==> src/rtl/fetch_pkg.sv <==
// Shared definitions for the instruction fetch unit: FSM states, default
// reset vector and MIPS-style instruction field positions.
package fetch_pkg;

    typedef enum logic [1:0] {
        BOOT  = 2'd0,
        FETCH = 2'd1,
        HOLD  = 2'd2
    } state_t;

    localparam logic [31:0] DEFAULT_RESET_PC = 32'h0000_0000;

    // Instruction field bit positions
    localparam int OP_MSB    = 31;
    localparam int OP_LSB    = 26;
    localparam int FUNCT_MSB = 5;
    localparam int FUNCT_LSB = 0;
    localparam int TGT_MSB   = 25;  // jump target field is [25:0]
    localparam int IMM_MSB   = 15;  // branch immediate field is [15:0]

endpackage

==> src/rtl/fetch_unit_next_pc.sv <==
// next_pc: combinational next-PC selection for the fetch unit.
// Jump beats branch beats sequential; all arithmetic wraps modulo 2^32.
module next_pc
    import fetch_pkg::*;
(
    input  logic [31:0] pc_plus4,
    input  logic [31:0] instr,
    input  logic        jump,
    input  logic        branch,
    output logic [31:0] npc
);

    logic [31:0] imm_ext;
    logic [31:0] btarget;
    logic [31:0] jtarget;

    // Sign-extended word offset, already scaled by 4
    assign imm_ext = {{14{instr[IMM_MSB]}}, instr[IMM_MSB:0], 2'b00};
    assign btarget = pc_plus4 + imm_ext;
    assign jtarget = {pc_plus4[31:28], instr[TGT_MSB:0], 2'b00};

    // Priority select of the next fetch address
    always_comb begin
        npc = pc_plus4;
        if (jump)
            npc = jtarget;
        else if (branch)
            npc = btarget;
    end

endmodule

==> src/rtl/fetch_unit.sv <==
// fetch_unit: BOOT -> FETCH -> HOLD instruction fetch sequencer.
// Requests one word at pc, holds it for decode/execute until exec_done,
// then advances pc via next_pc.
// Optional feature: define FETCH_RETIRE_CNT_EN to add the retire_cnt output.
module fetch_unit
    import fetch_pkg::*;
#(
    parameter logic [31:0] RESET_PC = DEFAULT_RESET_PC
) (
    input  logic        clk,
    input  logic        reset,
    output logic        imem_req,
    output logic [31:0] imem_addr,
    input  logic        imem_ack,
    input  logic [31:0] imem_rdata,
    input  logic        exec_done,
    input  logic        pcSource,
    input  logic        jump,
    output logic [31:0] instr,
    output logic        instr_valid,
    output logic [5:0]  Op,
    output logic [5:0]  funct,
    output logic [31:0] pc,
    output logic [31:0] pcPlus4
`ifdef FETCH_RETIRE_CNT_EN
    ,
    output logic [31:0] retire_cnt
`endif
);

    state_t      state, state_nxt;
    logic [31:0] npc;
    logic        retire;

    // Control inputs only matter while an instruction is held
    assign retire  = (state == HOLD) && exec_done;

    assign Op      = instr[OP_MSB:OP_LSB];
    assign funct   = instr[FUNCT_MSB:FUNCT_LSB];
    assign pcPlus4 = pc + 32'd4;

    next_pc u_next_pc (
        .pc_plus4 (pcPlus4),
        .instr    (instr),
        .jump     (jump),
        .branch   (pcSource),
        .npc      (npc)
    );

    // State register
    always_ff @(posedge clk or posedge reset) begin
        if (reset)
            state <= BOOT;
        else
            state <= state_nxt;
    end

    // Next-state and Moore outputs; ack outside FETCH is ignored
    always_comb begin
        state_nxt   = state;
        imem_req    = 1'b0;
        instr_valid = 1'b0;
        imem_addr   = pc;
        unique case (state)
            BOOT:  state_nxt = FETCH;
            FETCH: begin
                imem_req = 1'b1;
                if (imem_ack)
                    state_nxt = HOLD;
            end
            HOLD: begin
                instr_valid = 1'b1;
                if (exec_done)
                    state_nxt = FETCH;
            end
            default: state_nxt = BOOT;
        endcase
    end

    // PC and instruction registers
    always_ff @(posedge clk or posedge reset) begin
        if (reset) begin
            pc    <= RESET_PC;
            instr <= 32'h0;
        end else begin
            if (state == FETCH && imem_ack)
                instr <= imem_rdata;
            if (retire)
                pc <= npc;
        end
    end

`ifdef FETCH_RETIRE_CNT_EN
    // Count retired instructions, free-running wrap
    always_ff @(posedge clk or posedge reset) begin
        if (reset)
            retire_cnt <= 32'h0;
        else if (retire)
            retire_cnt <= retire_cnt + 32'd1;
    end
`endif

endmodule

==> config.mk <==
export PLATFORM = asap7
export DESIGN_NAME = fetch_unit
export DESIGN_NICKNAME = d
export VERILOG_FILES = /design/src/rtl/fetch_pkg.sv /design/src/rtl/fetch_unit_next_pc.sv /design/src/rtl/fetch_unit.sv
export SDC_FILE = /design/constraint.sdc
export NUM_CORES = 1
export LEC_CHECK = 0
export BUFFER_PORTS_ARGS = -buffer_cell BUFx2_ASAP7_75t_R
export CAP_MARGIN = 5
export CORE_MARGIN = 0.5
export CORE_UTILIZATION = 50
export CORNER = BC
export DETAILED_ROUTE_END_ITERATION = 7
export PLACE_DENSITY = 0.76
export SLEW_MARGIN = 20
export SYNTH_ARGS = -nofsm -noshare
export SYNTH_HDL_FRONTEND = slang
export SYNTH_HIERARCHICAL = 1
export SYNTH_MINIMUM_KEEP_SIZE = 0
export SYNTH_SLANG_ARGS = --single-unit
==> constraint.sdc <==
# times in ps, capacitances in fF
create_clock -name clk -period 1120 [get_ports clk]
set_clock_uncertainty 15 [all_clocks]
set_input_delay 280 -clock clk [delete_from_list [all_inputs] [get_ports clk]]
set_output_delay 280 -clock clk [all_outputs]
set_load 1 [all_outputs]
==> impl_metrics.ini, run 1 <==
[detailed_routing]
m4_length_um = 236
routed.top_layer = M5
drc = 0
wirelength_um = 2280
m2_length_um = 893
wire_per_inst_um = 2.05
drt_iter0_drc = 203
dr.pass1.iters = 4
wl_m3_um = 1080
num_vias = 8293
avgViaCountPerCell = 7.46
ant_nets = 0

[synth]
synth_top_cell_by_area = DFFASRHQNx1
seq_area_frac_synth_pct = 25.0
synth_top_area_share_pct = 25.0
ys_ff_latch = 66
synth_top_flop_cell = DFFASRHQNx1
synth_cells = 854
syn-cell-area_sq_um = 100
synth_warnings = 33
syn_area_per_cell_sq_um = 0.117
postSynth.asyncResetShare_pct = 100
synth_area_leaders = DFFASRHQNx1, OA21x2, AO21x1, BUFx2, NAND2x1
post_synth_num_cell_types = 50

[finish]
syn2layout_area_growth_pct = 12.9
drive_above_1_share_pct = 42.1
antenna_cells = 0
final_cell_area_sq_um = 113
final_common_cell = BUFx2
fin_nets = 1042
mostFrequentLayoutCells = BUFx2, INVx1, AO21x1, OA21x2

[cts]
post-cts-setup-buffers = 0
cts-htree-levels = 3
path_clk_slew_ps = 20
cts_made_buffers = 9
cts-root-buf = BUFx4
clk_latency_ps = 49
clock-sinks = 66
cts.repair.resized = 0
cts_tree = done
cts_hold_buf = 0
cts_buffer_depth = 2

[setup_path]
endpoint_kind = output pin
r2r_cells = 14
start_kind = flop
worstPathMaxFanout = 11
worstPathRequired_ps = 825
r2r-end = imem_addr[30]
critPathKind = flop to output pin
cp.arrival_ps = 342
rrSetupSlack_ps = 631
reg2reg_from = imem_addr[2]

[power]
peakVddDrop_v = 0.00223
power.density_mw_per_mm2 = 10500
pwr-share-comb_pct = 77.6
internal-power_mw = 0.643
p_sw_mw = 0.540
leakage_nw = 62.8
switching_share_pct = 45.7
seqPwrFrac_pct = 16.9
clockPowerShare_pct = 5.5
power_mw = 1.18

[global_routing]
grt_remaining_overflow = 0
grt_first_pass_wirelength_um = 3610
grt_use_total_pct = 12.1
grt_pass1_vias = 7464
grt_max_degree = 67

[placement]
placed_area_sq_um = 111
dp_hpwl_um = 1700
gp_congestion = 0.562
pre_cts_ws_ps = 510
numPortBuffers = 179

[floorplanning]
start_util_pct = 50.6
die_x_um = 15.2
rows = 52
die_h_um = 15.2
die_area_sq_um = 230
ios = 180
coreArea_sq_um = 198

[timing]
period_share_pct = 56.9
relSlewSlack_pct = 22.9
worst_pin_slew_ps = 247
totalNegativeSetupSlack_ps = 0
setup_slack_ps = 483
final_max_slew_viol_count = 0
min_period_ps = 637
rsz0062_at_grt = false
fmax_ghz = 1.57
setup_viol = 0
hold_viol_final = 0

[worst_hold_path]
hold_start = instr[20]
hold_end = instr[20]
hold_depth = 2
hold_class = flop to flop

[run_status]
outcome = completed

[run]
cap_violations = 0
cell families after synthesis:
family,Yosys count,share of synthesized area (%)
AO/OA/AOI/OAI,277,30.5
AND/OR/NAND/NOR,247,23.2
buffers and inverters,210,12.8
flip-flops,66,25.0
XOR/XNOR,45,7.33
adder cells (fa/ha/maj),8,1.12
other,1,0.0436
how the worst max path moves through the flow:
stage,depth (start not counted),slack [ps],startpoint,endpoint
finish,6,483,imem_addr[2],pcPlus4[23]
CTS,6,483,imem_addr[2],pcPlus4[23]
detailed placement,7,510,jump,imem_addr[31]
floorplan,6,592,imem_addr[2],pcPlus4[22]
global placement,7,510,jump,imem_addr[31]
global route,6,471,imem_addr[2],pcPlus4[23]
routing by layer:
| metal | GRT usage, % | vias to the layer above |
|---|---|---|
| M7 | 0 | - |
| M6 | 0 | 0 |
| M5 | 3.35 | 0 |
| M4 | 2.26 | 109 |
| M3 | 23.7 | 597 |
| M2 | 29.8 | 4457 |
| M1 | - | 3130 |
cell usage after synthesis, types with 3 or more instances:
| cell | n |
|---|---|
| XNOR2x1 | 6 |
| OR2x2 | 9 |
| OA22x2 | 4 |
| OA211x2 | 12 |
| DFFASRHQNx1 | 66 |
| OR3x4 | 3 |
| XOR2x2 | 18 |
| AO221x1 | 6 |
| AO31x2 | 3 |
| OR4x1 | 28 |
| AND4x1 | 18 |
| INVx1 | 103 |
| XNOR2x2 | 18 |
| AOI21x1 | 17 |
| AOI22x1 | 11 |
| BUFx3 | 12 |
| OA222x2 | 9 |
| NAND2x1 | 60 |
| XOR2x1 | 3 |
| MAJx2 | 7 |
| NOR3x1 | 4 |
| OA21x2 | 89 |
| BUFx6f | 5 |
| AO22x1 | 10 |
| AND2x2 | 41 |
| AO21x1 | 92 |
| AO32x1 | 5 |
| OAI21x1 | 10 |
| NOR2x1 | 17 |
| OR3x1 | 27 |
| AND3x1 | 28 |
| BUFx2 | 90 |
power by group through the flow:
stage                     Sequential [mW]  Clock [mW]  Combinational, mW
after detailed placement            0.202           0              0.915
after CTS                           0.200      0.0660              0.917
after global routing                0.203      0.0689              0.957
after floorplan                     0.198           0              0.801
after global placement              0.202           0              0.909
final                               0.200      0.0652              0.919
layout make-up:
class,count,area (sq um)
multi-input combinational,577,62.3
timing repair buffer,180,13.1
clock buffer,9,0.919
fill,1190,84.7
clock inverter,7,1.34
inverter,103,4.52
sequential,66,25.0
tap,104,3.03
tie,66,2.89
critical path, stage by stage (launching register included):
cell         delay, ps
DFFASRHQNx1         67
OR4x1               54
OR4x2               42
OR4x1               38
OR4x1               35
AOI21x1             32
BUFx2               23
metrics by stage:
step                      cells  hold WS (ps)  util [%]
after floorplan             919          31.9         -
after global placement     1096          33.0      56.1
after detailed placement   1096          32.9      56.1
after CTS                  1112          33.3      57.2
after global routing       1112          34.3      57.2
final                      1112          33.1      57.2
sequential cells by signal, summed over array words and instances (netlist names):
name       flops
instr         32
imem_addr     32
state          2
Power figures use the tool's default switching activity.
==> run 2: changes to the inputs <==
--- a/config.mk
+++ b/config.mk
@@ -5,13 +5,14 @@
 export SDC_FILE = /design/constraint.sdc
 export NUM_CORES = 1
 export LEC_CHECK = 0
+export ABC_AREA = 1
 export BUFFER_PORTS_ARGS = -buffer_cell BUFx2_ASAP7_75t_R
 export CAP_MARGIN = 5
 export CORE_MARGIN = 0.5
 export CORE_UTILIZATION = 50
 export CORNER = BC
 export DETAILED_ROUTE_END_ITERATION = 7
-export PLACE_DENSITY = 0.76
+export PLACE_DENSITY = 0.78
 export SLEW_MARGIN = 20
 export SYNTH_ARGS = -nofsm -noshare
 export SYNTH_HDL_FRONTEND = slang
==> constraint.sdc (replaced) <==
# times in ps, capacitances in fF
create_clock -name clk -period 550 [get_ports clk]
set_clock_uncertainty 15 [all_clocks]
set_input_delay 137.5 -clock clk [delete_from_list [all_inputs] [get_ports clk]]
set_output_delay 137.5 -clock clk [all_outputs]
set_load 1 [all_outputs]
==> run 2 against run 1 <==
Effect of this change: non-clock buffer count grew 1; area after synthesis grew 8.3%; count of clock-buffer cells in the layout grew 3; global-route usage grew 0.37 points; critical path type unchanged; critical endpoint is now pcPlus4[22]; largest power group unchanged.
==> impl_metrics.ini, run 2 <==
[run_status]
outcome = completed

[run]
cap_violations = 0

[global_routing]
grt_use_total_pct = 12.5
grt_pass1_vias = 7898
grt_remaining_overflow = 0
grt_first_pass_wirelength_um = 3920
grt_max_degree = 67

[placement]
gp_congestion = 0.631
dp.cells = 1207
pre_cts_ws_ps = 153
numPortBuffers = 179
dp_hpwl_um = 2070

[timing]
setup_slack_ps = 133
period_share_pct = 75.8
totalNegativeSetupSlack_ps = 0
worst_pin_slew_ps = 233
fmax_ghz = 2.40
relSlewSlack_pct = 27.2
hold_viol_final = 0
rsz0062_at_grt = false
setup_viol = 0
holdWs_ps = 34.0
min_period_ps = 417
final_max_slew_viol_count = 0

[cts]
cts-htree-levels = 3
cts_buffer_depth = 2
cts_hold_buf = 0
path_clk_slew_ps = 17
cts_made_buffers = 9
cts_tree = done
clk_latency_ps = 49
cts-root-buf = BUFx4
cts.repair.resized = 0
post-cts-setup-buffers = 0
clock-sinks = 66

[setup_path]
r2r-end = imem_addr[27]
reg2reg_from = imem_addr[2]
r2r_cells = 18
cp.arrival_ps = 264
critPathKind = flop to output pin
worstPathRequired_ps = 398
worstSetupStartpoint = imem_addr[2]
cp-endpoint = pcPlus4[22]
endpoint_kind = output pin
worstPathMaxFanout = 7
rrSetupSlack_ps = 146
start_kind = flop

[finish]
mostFrequentLayoutCells = BUFx2, NOR2x1, INVx1, NAND2x1, AO21x1
fin_nets = 1149
nFillCells = 1211
instances_no_fill = 1223
antenna_cells = 0
final_common_cell = BUFx2
syn2layout_area_growth_pct = 13.8
final_util_pct = 57.7
drive_above_1_share_pct = 32.1

[detailed_routing]
dr.pass1.iters = 4
wire_per_inst_um = 2.05
num_vias = 8392
ant_nets = 0
wirelength_um = 2510
drc = 0
m4_length_um = 236
drt_iter0_drc = 90
wl_m3_um = 1270
avgViaCountPerCell = 6.86
m2_length_um = 910

[floorplanning]
rows = 54
start_util_pct = 50.7
die_x_um = 15.7
die_area_sq_um = 248
coreArea_sq_um = 214
ios = 180
die_h_um = 15.7

[synth]
seq_area_frac_synth_pct = 23.0
synth_top_cell_by_area = DFFASRHQNx1
syn-cell-area_sq_um = 109
synth_top_area_share_pct = 23.0
ys_ff_latch = 66
synth_top_flop_cell = DFFASRHQNx1
post_synth_num_cell_types = 32
postSynth.asyncResetShare_pct = 100
syn_area_per_cell_sq_um = 0.117
synth_warnings = 33
synthTopCellsByCount = NOR2x1, INVx1, NAND2x1
synth.most_common_cell = NOR2x1
synth_area_leaders = DFFASRHQNx1, NOR2x1, XOR2x2, NAND2x1, AOI21x1
synth_cells = 930

[power]
leakage_nw = 68.6
peakVddDrop_v = 0.00538
power.density_mw_per_mm2 = 18400

[worst_hold_path]
hold_class = flop to flop
==> run 2: cell type report <==
type / count / area (sq um) / area share, %
tie cells: 66 / 2.89 / 2.34
flip-flops and latches: 66 / 25.0 / 20.3
well taps: 108 / 3.15 / 2.55
clock buffers: 12 / 1.50 / 1.22
clock inverters: 4 / 0.379 / 0.307
inverters: 121 / 5.39 / 4.37
repair buffers: 181 / 13.2 / 10.7
multi-input cells: 665 / 72.0 / 58.3
==> run 2: worst min path at each step <==
stage             start        to  cells past startpoint
3_3_place_gp   state[0]  state[0]                      1
2_1_floorplan  state[0]  state[0]                      1
4_1_cts        state[0]  state[0]                      1
3_5_place_dp   state[0]  state[0]                      1
6_report       state[0]  state[0]                      1
5_1_grt        state[0]  state[0]                      1
==> run 2: power breakdown <==
group | internal (mW) | leakage [nW] | switching, mW
combinational | 0.777 | 59.7 | 0.972
clock | 0.0727 | 1.51 | 0.0751
sequential | 0.288 | 7.40 | 0.0901
total | 1.14 | 68.6 | 1.14
==> run 2: through the flow <==
step	total power, mW	instance area (sq um)
2_1_floorplan	1.86	111
3_3_place_gp	2.12	122
3_5_place_dp	2.13	122
4_1_cts	2.28	124
5_1_grt	2.36	124
6_report	2.28	124
==> run 2: cell families after synthesis <==
group / share of synthesized area, %
flip-flops: 23.0
buffers and inverters: 10.6
other: 0.0403
AND/OR/NAND/NOR: 29.5
AO/OA/AOI/OAI: 23.6
XOR/XNOR: 13.0
adder cells (fa/ha/maj): 0.188
==> run 2: worst max-delay path: stages (launching register included) <==
cell,delay [ps]
DFFASRHQNx1,65
NOR2x2,24
NAND2x2,21
NOR2x2,20
NAND2x2,17
NOR2x1,11
XOR2x2,34
BUFx2,19
==> run 2: metal layers <==
layer | global-route usage, % | up-vias | part of all wire [%]
M7 | 0 | - | 0
M4 | 2.86 | 120 | 9.4
M5 | 2.82 | 0 | 3.7
M6 | 0 | 0 | 0
M2 | 27.8 | 4522 | 36
M3 | 26.8 | 549 | 50
M1 | - | 3201 | -
==> run 3: changes to the inputs <==
--- a/config.mk
+++ b/config.mk
@@ -12,7 +12,7 @@
 export CORE_UTILIZATION = 50
 export CORNER = BC
 export DETAILED_ROUTE_END_ITERATION = 7
-export PLACE_DENSITY = 0.78
+export PLACE_DENSITY = 0.75
 export SLEW_MARGIN = 20
 export SYNTH_ARGS = -nofsm -noshare
 export SYNTH_HDL_FRONTEND = slang
==> constraint.sdc (replaced) <==
# times in ps, capacitances in fF
create_clock -name clk -period 411 [get_ports clk]
set_clock_uncertainty 15 [all_clocks]
set_input_delay 102.75 -clock clk [delete_from_list [all_inputs] [get_ports clk]]
set_output_delay 102.75 -clock clk [all_outputs]
set_load 1 [all_outputs]
==> run 3 against run 2 <==
Effect of this change: total power is 34% higher; critical endpoint is now imem_addr[30]; sequential power increased by 32%; sequential share of layout area is 0.095 points lower; count of clock-buffer cells in the layout stayed put; largest cell class unchanged; non-clock buffer count is 6 higher.
==> impl_metrics.ini, run 3 (same netlist as run 2, synthesis figures left out) <==
[run_status]
outcome = completed

[placement]
dp.cells = 1213
pre_cts_ws_ps = 26.9
gp_congestion = 0.619
placed_area_sq_um = 122
dp_hpwl_um = 2100
numPortBuffers = 179

[global_routing]
grt_max_degree = 67
grt_use_m3_pct = 25.8
busiest_layer = M2
m4_usage_pct = 3.50
grt_remaining_overflow = 0
grt_first_pass_wirelength_um = 3940
grt_use_total_pct = 12.6
use_m2_pct = 29.4
grt_pass1_vias = 7773

[setup_path]
start_kind = flop
crit_buf_inv = 0
slowest_delay_ps = 57
endpoint_kind = flop
slowest_stage = DFFASRHQNx1
cp.arrival_ps = 411
path_cells = NOR2x1 > NAND2x1 > NOR2x1 > NAND2x1 > NOR2x1 > XOR2x2 > XNOR2x2 > NOR2x1 > NAND2x1 > NOR2x1 > NAND2x1 > NOR2x1 > NOR2x1 > AOI21x1 > AOI21x1 > AND3x1 > AO21x1
critPathKind = flop to flop
worst_path_most_repeated_cell = NOR2x1
reg2reg_from = imem_addr[15]
worstPathMaxFanout = 6
r2r_cells = 17
r2r-end = imem_addr[30]
rrSetupSlack_ps = 21
path_delay_family = simple AND/OR/NAND/NOR gates
worstPathRequired_ps = 431

[timing]
min_period_ps = 390
setup_slack_ps = 20.8
relSlewSlack_pct = 25.8
worst_pin_slew_ps = 237
fmax_ghz = 2.56
totalNegativeSetupSlack_ps = 0
hold_viol_final = 0
rsz0062_at_grt = false
setup_viol = 0
period_share_pct = 94.9
final_max_slew_viol_count = 0

[finish]
final_common_cell = BUFx2
multi_input_area_sq_um = 72.0
syn2layout_area_growth_pct = 14.3
drive_above_1_share_pct = 32.5
antenna_cells = 0
final_cell_area_sq_um = 124
fin_nets = 1155
instances_no_fill = 1229
mostFrequentLayoutCells = BUFx2, NOR2x1, INVx1, NAND2x1, AO21x1
final-seq-area_sq_um = 25.0
nFillCells = 1229

[floorplanning]
rows = 54
die_h_um = 15.7
coreArea_sq_um = 214
die_area_sq_um = 248
ios = 180
die_x_um = 15.7
start_util_pct = 50.7

[worst_hold_path]
hold_end = state[0]
hold_start = state[0]
hold_depth = 1
hold_class = flop to flop

[cts]
cts_made_buffers = 9
cts-root-buf = BUFx4
cts.repair.resized = 0
post-cts-setup-buffers = 0
clk_latency_ps = 49
path_clk_slew_ps = 18
cts_buffer_depth = 2
cts_tree = done
clock-sinks = 66
cts-htree-levels = 3
cts_hold_buf = 0

[power]
power.density_mw_per_mm2 = 24500
power_mw = 3.05
leakage_nw = 69.2
peakVddDrop_v = 0.00722

[detailed_routing]
dr.pass1.iters = 3
avgViaCountPerCell = 6.87
wire_per_inst_um = 2.08
ant_nets = 0
drt_iter0_drc = 195
drc = 0
num_vias = 8443
wirelength_um = 2550

[run]
cap_violations = 0
==> run 3: per-layer routing <==
layer  vias to the layer above  share of wire, %  wire [um]
M5                           0               3.6         91
M2                        4582                38        968
M6                           0                 0          0
M1                        3213                 -          -
M7                           -                 0          0
M4                         113               9.5        242
M3                         535                49       1250
==> run 3: cell type report <==
type / count / area share (%)
flip-flops and latches: 66 / 20.2
clock inverters: 4 / 0.305
tie cells: 66 / 2.33
well taps: 108 / 2.54
inverters: 121 / 4.35
clock buffers: 12 / 1.21
repair buffers: 187 / 11.1
multi-input cells: 665 / 58.0
==> run 3: how the worst max path moves through the flow <==
| stage | from | to | slack, ps | depth (start not counted) |
|---|---|---|---|---|
| final | imem_addr[15] | imem_addr[30] | 21 | 17 |
| after global routing | imem_addr[3] | imem_addr[28] | 9 | 17 |
| after CTS | imem_addr[15] | imem_addr[26] | 24 | 16 |
| after detailed placement | imem_addr[15] | imem_addr[26] | 27 | 16 |
| after global placement | imem_addr[15] | imem_addr[26] | 28 | 16 |
| after floorplan | imem_addr[2] | imem_addr[27] | 36 | 18 |
==> run 3: worst register-to-register path, delay by kind of cell (launching register included) <==
family / cells / stage delay (ps)
compound gates: 3 / 31
xor+xnor: 2 / 69
flops: 1 / 57
simple gates: 12 / 206
==> run 3: power by group <==
| part | switching [mW] | internal (mW) |
|---|---|---|
| Sequential | 0.116 | 0.386 |
| Clock | 0.102 | 0.0971 |
| Combinational | 1.30 | 1.04 |
==> run 3: through the flow <==
stage	util, %	hold slack (ps)
6_report	57.9	32.8
4_1_cts	57.9	33.0
5_1_grt	57.9	34.1
2_1_floorplan	-	30.4
3_3_place_gp	57.1	32.2
3_5_place_dp	57.1	31.9
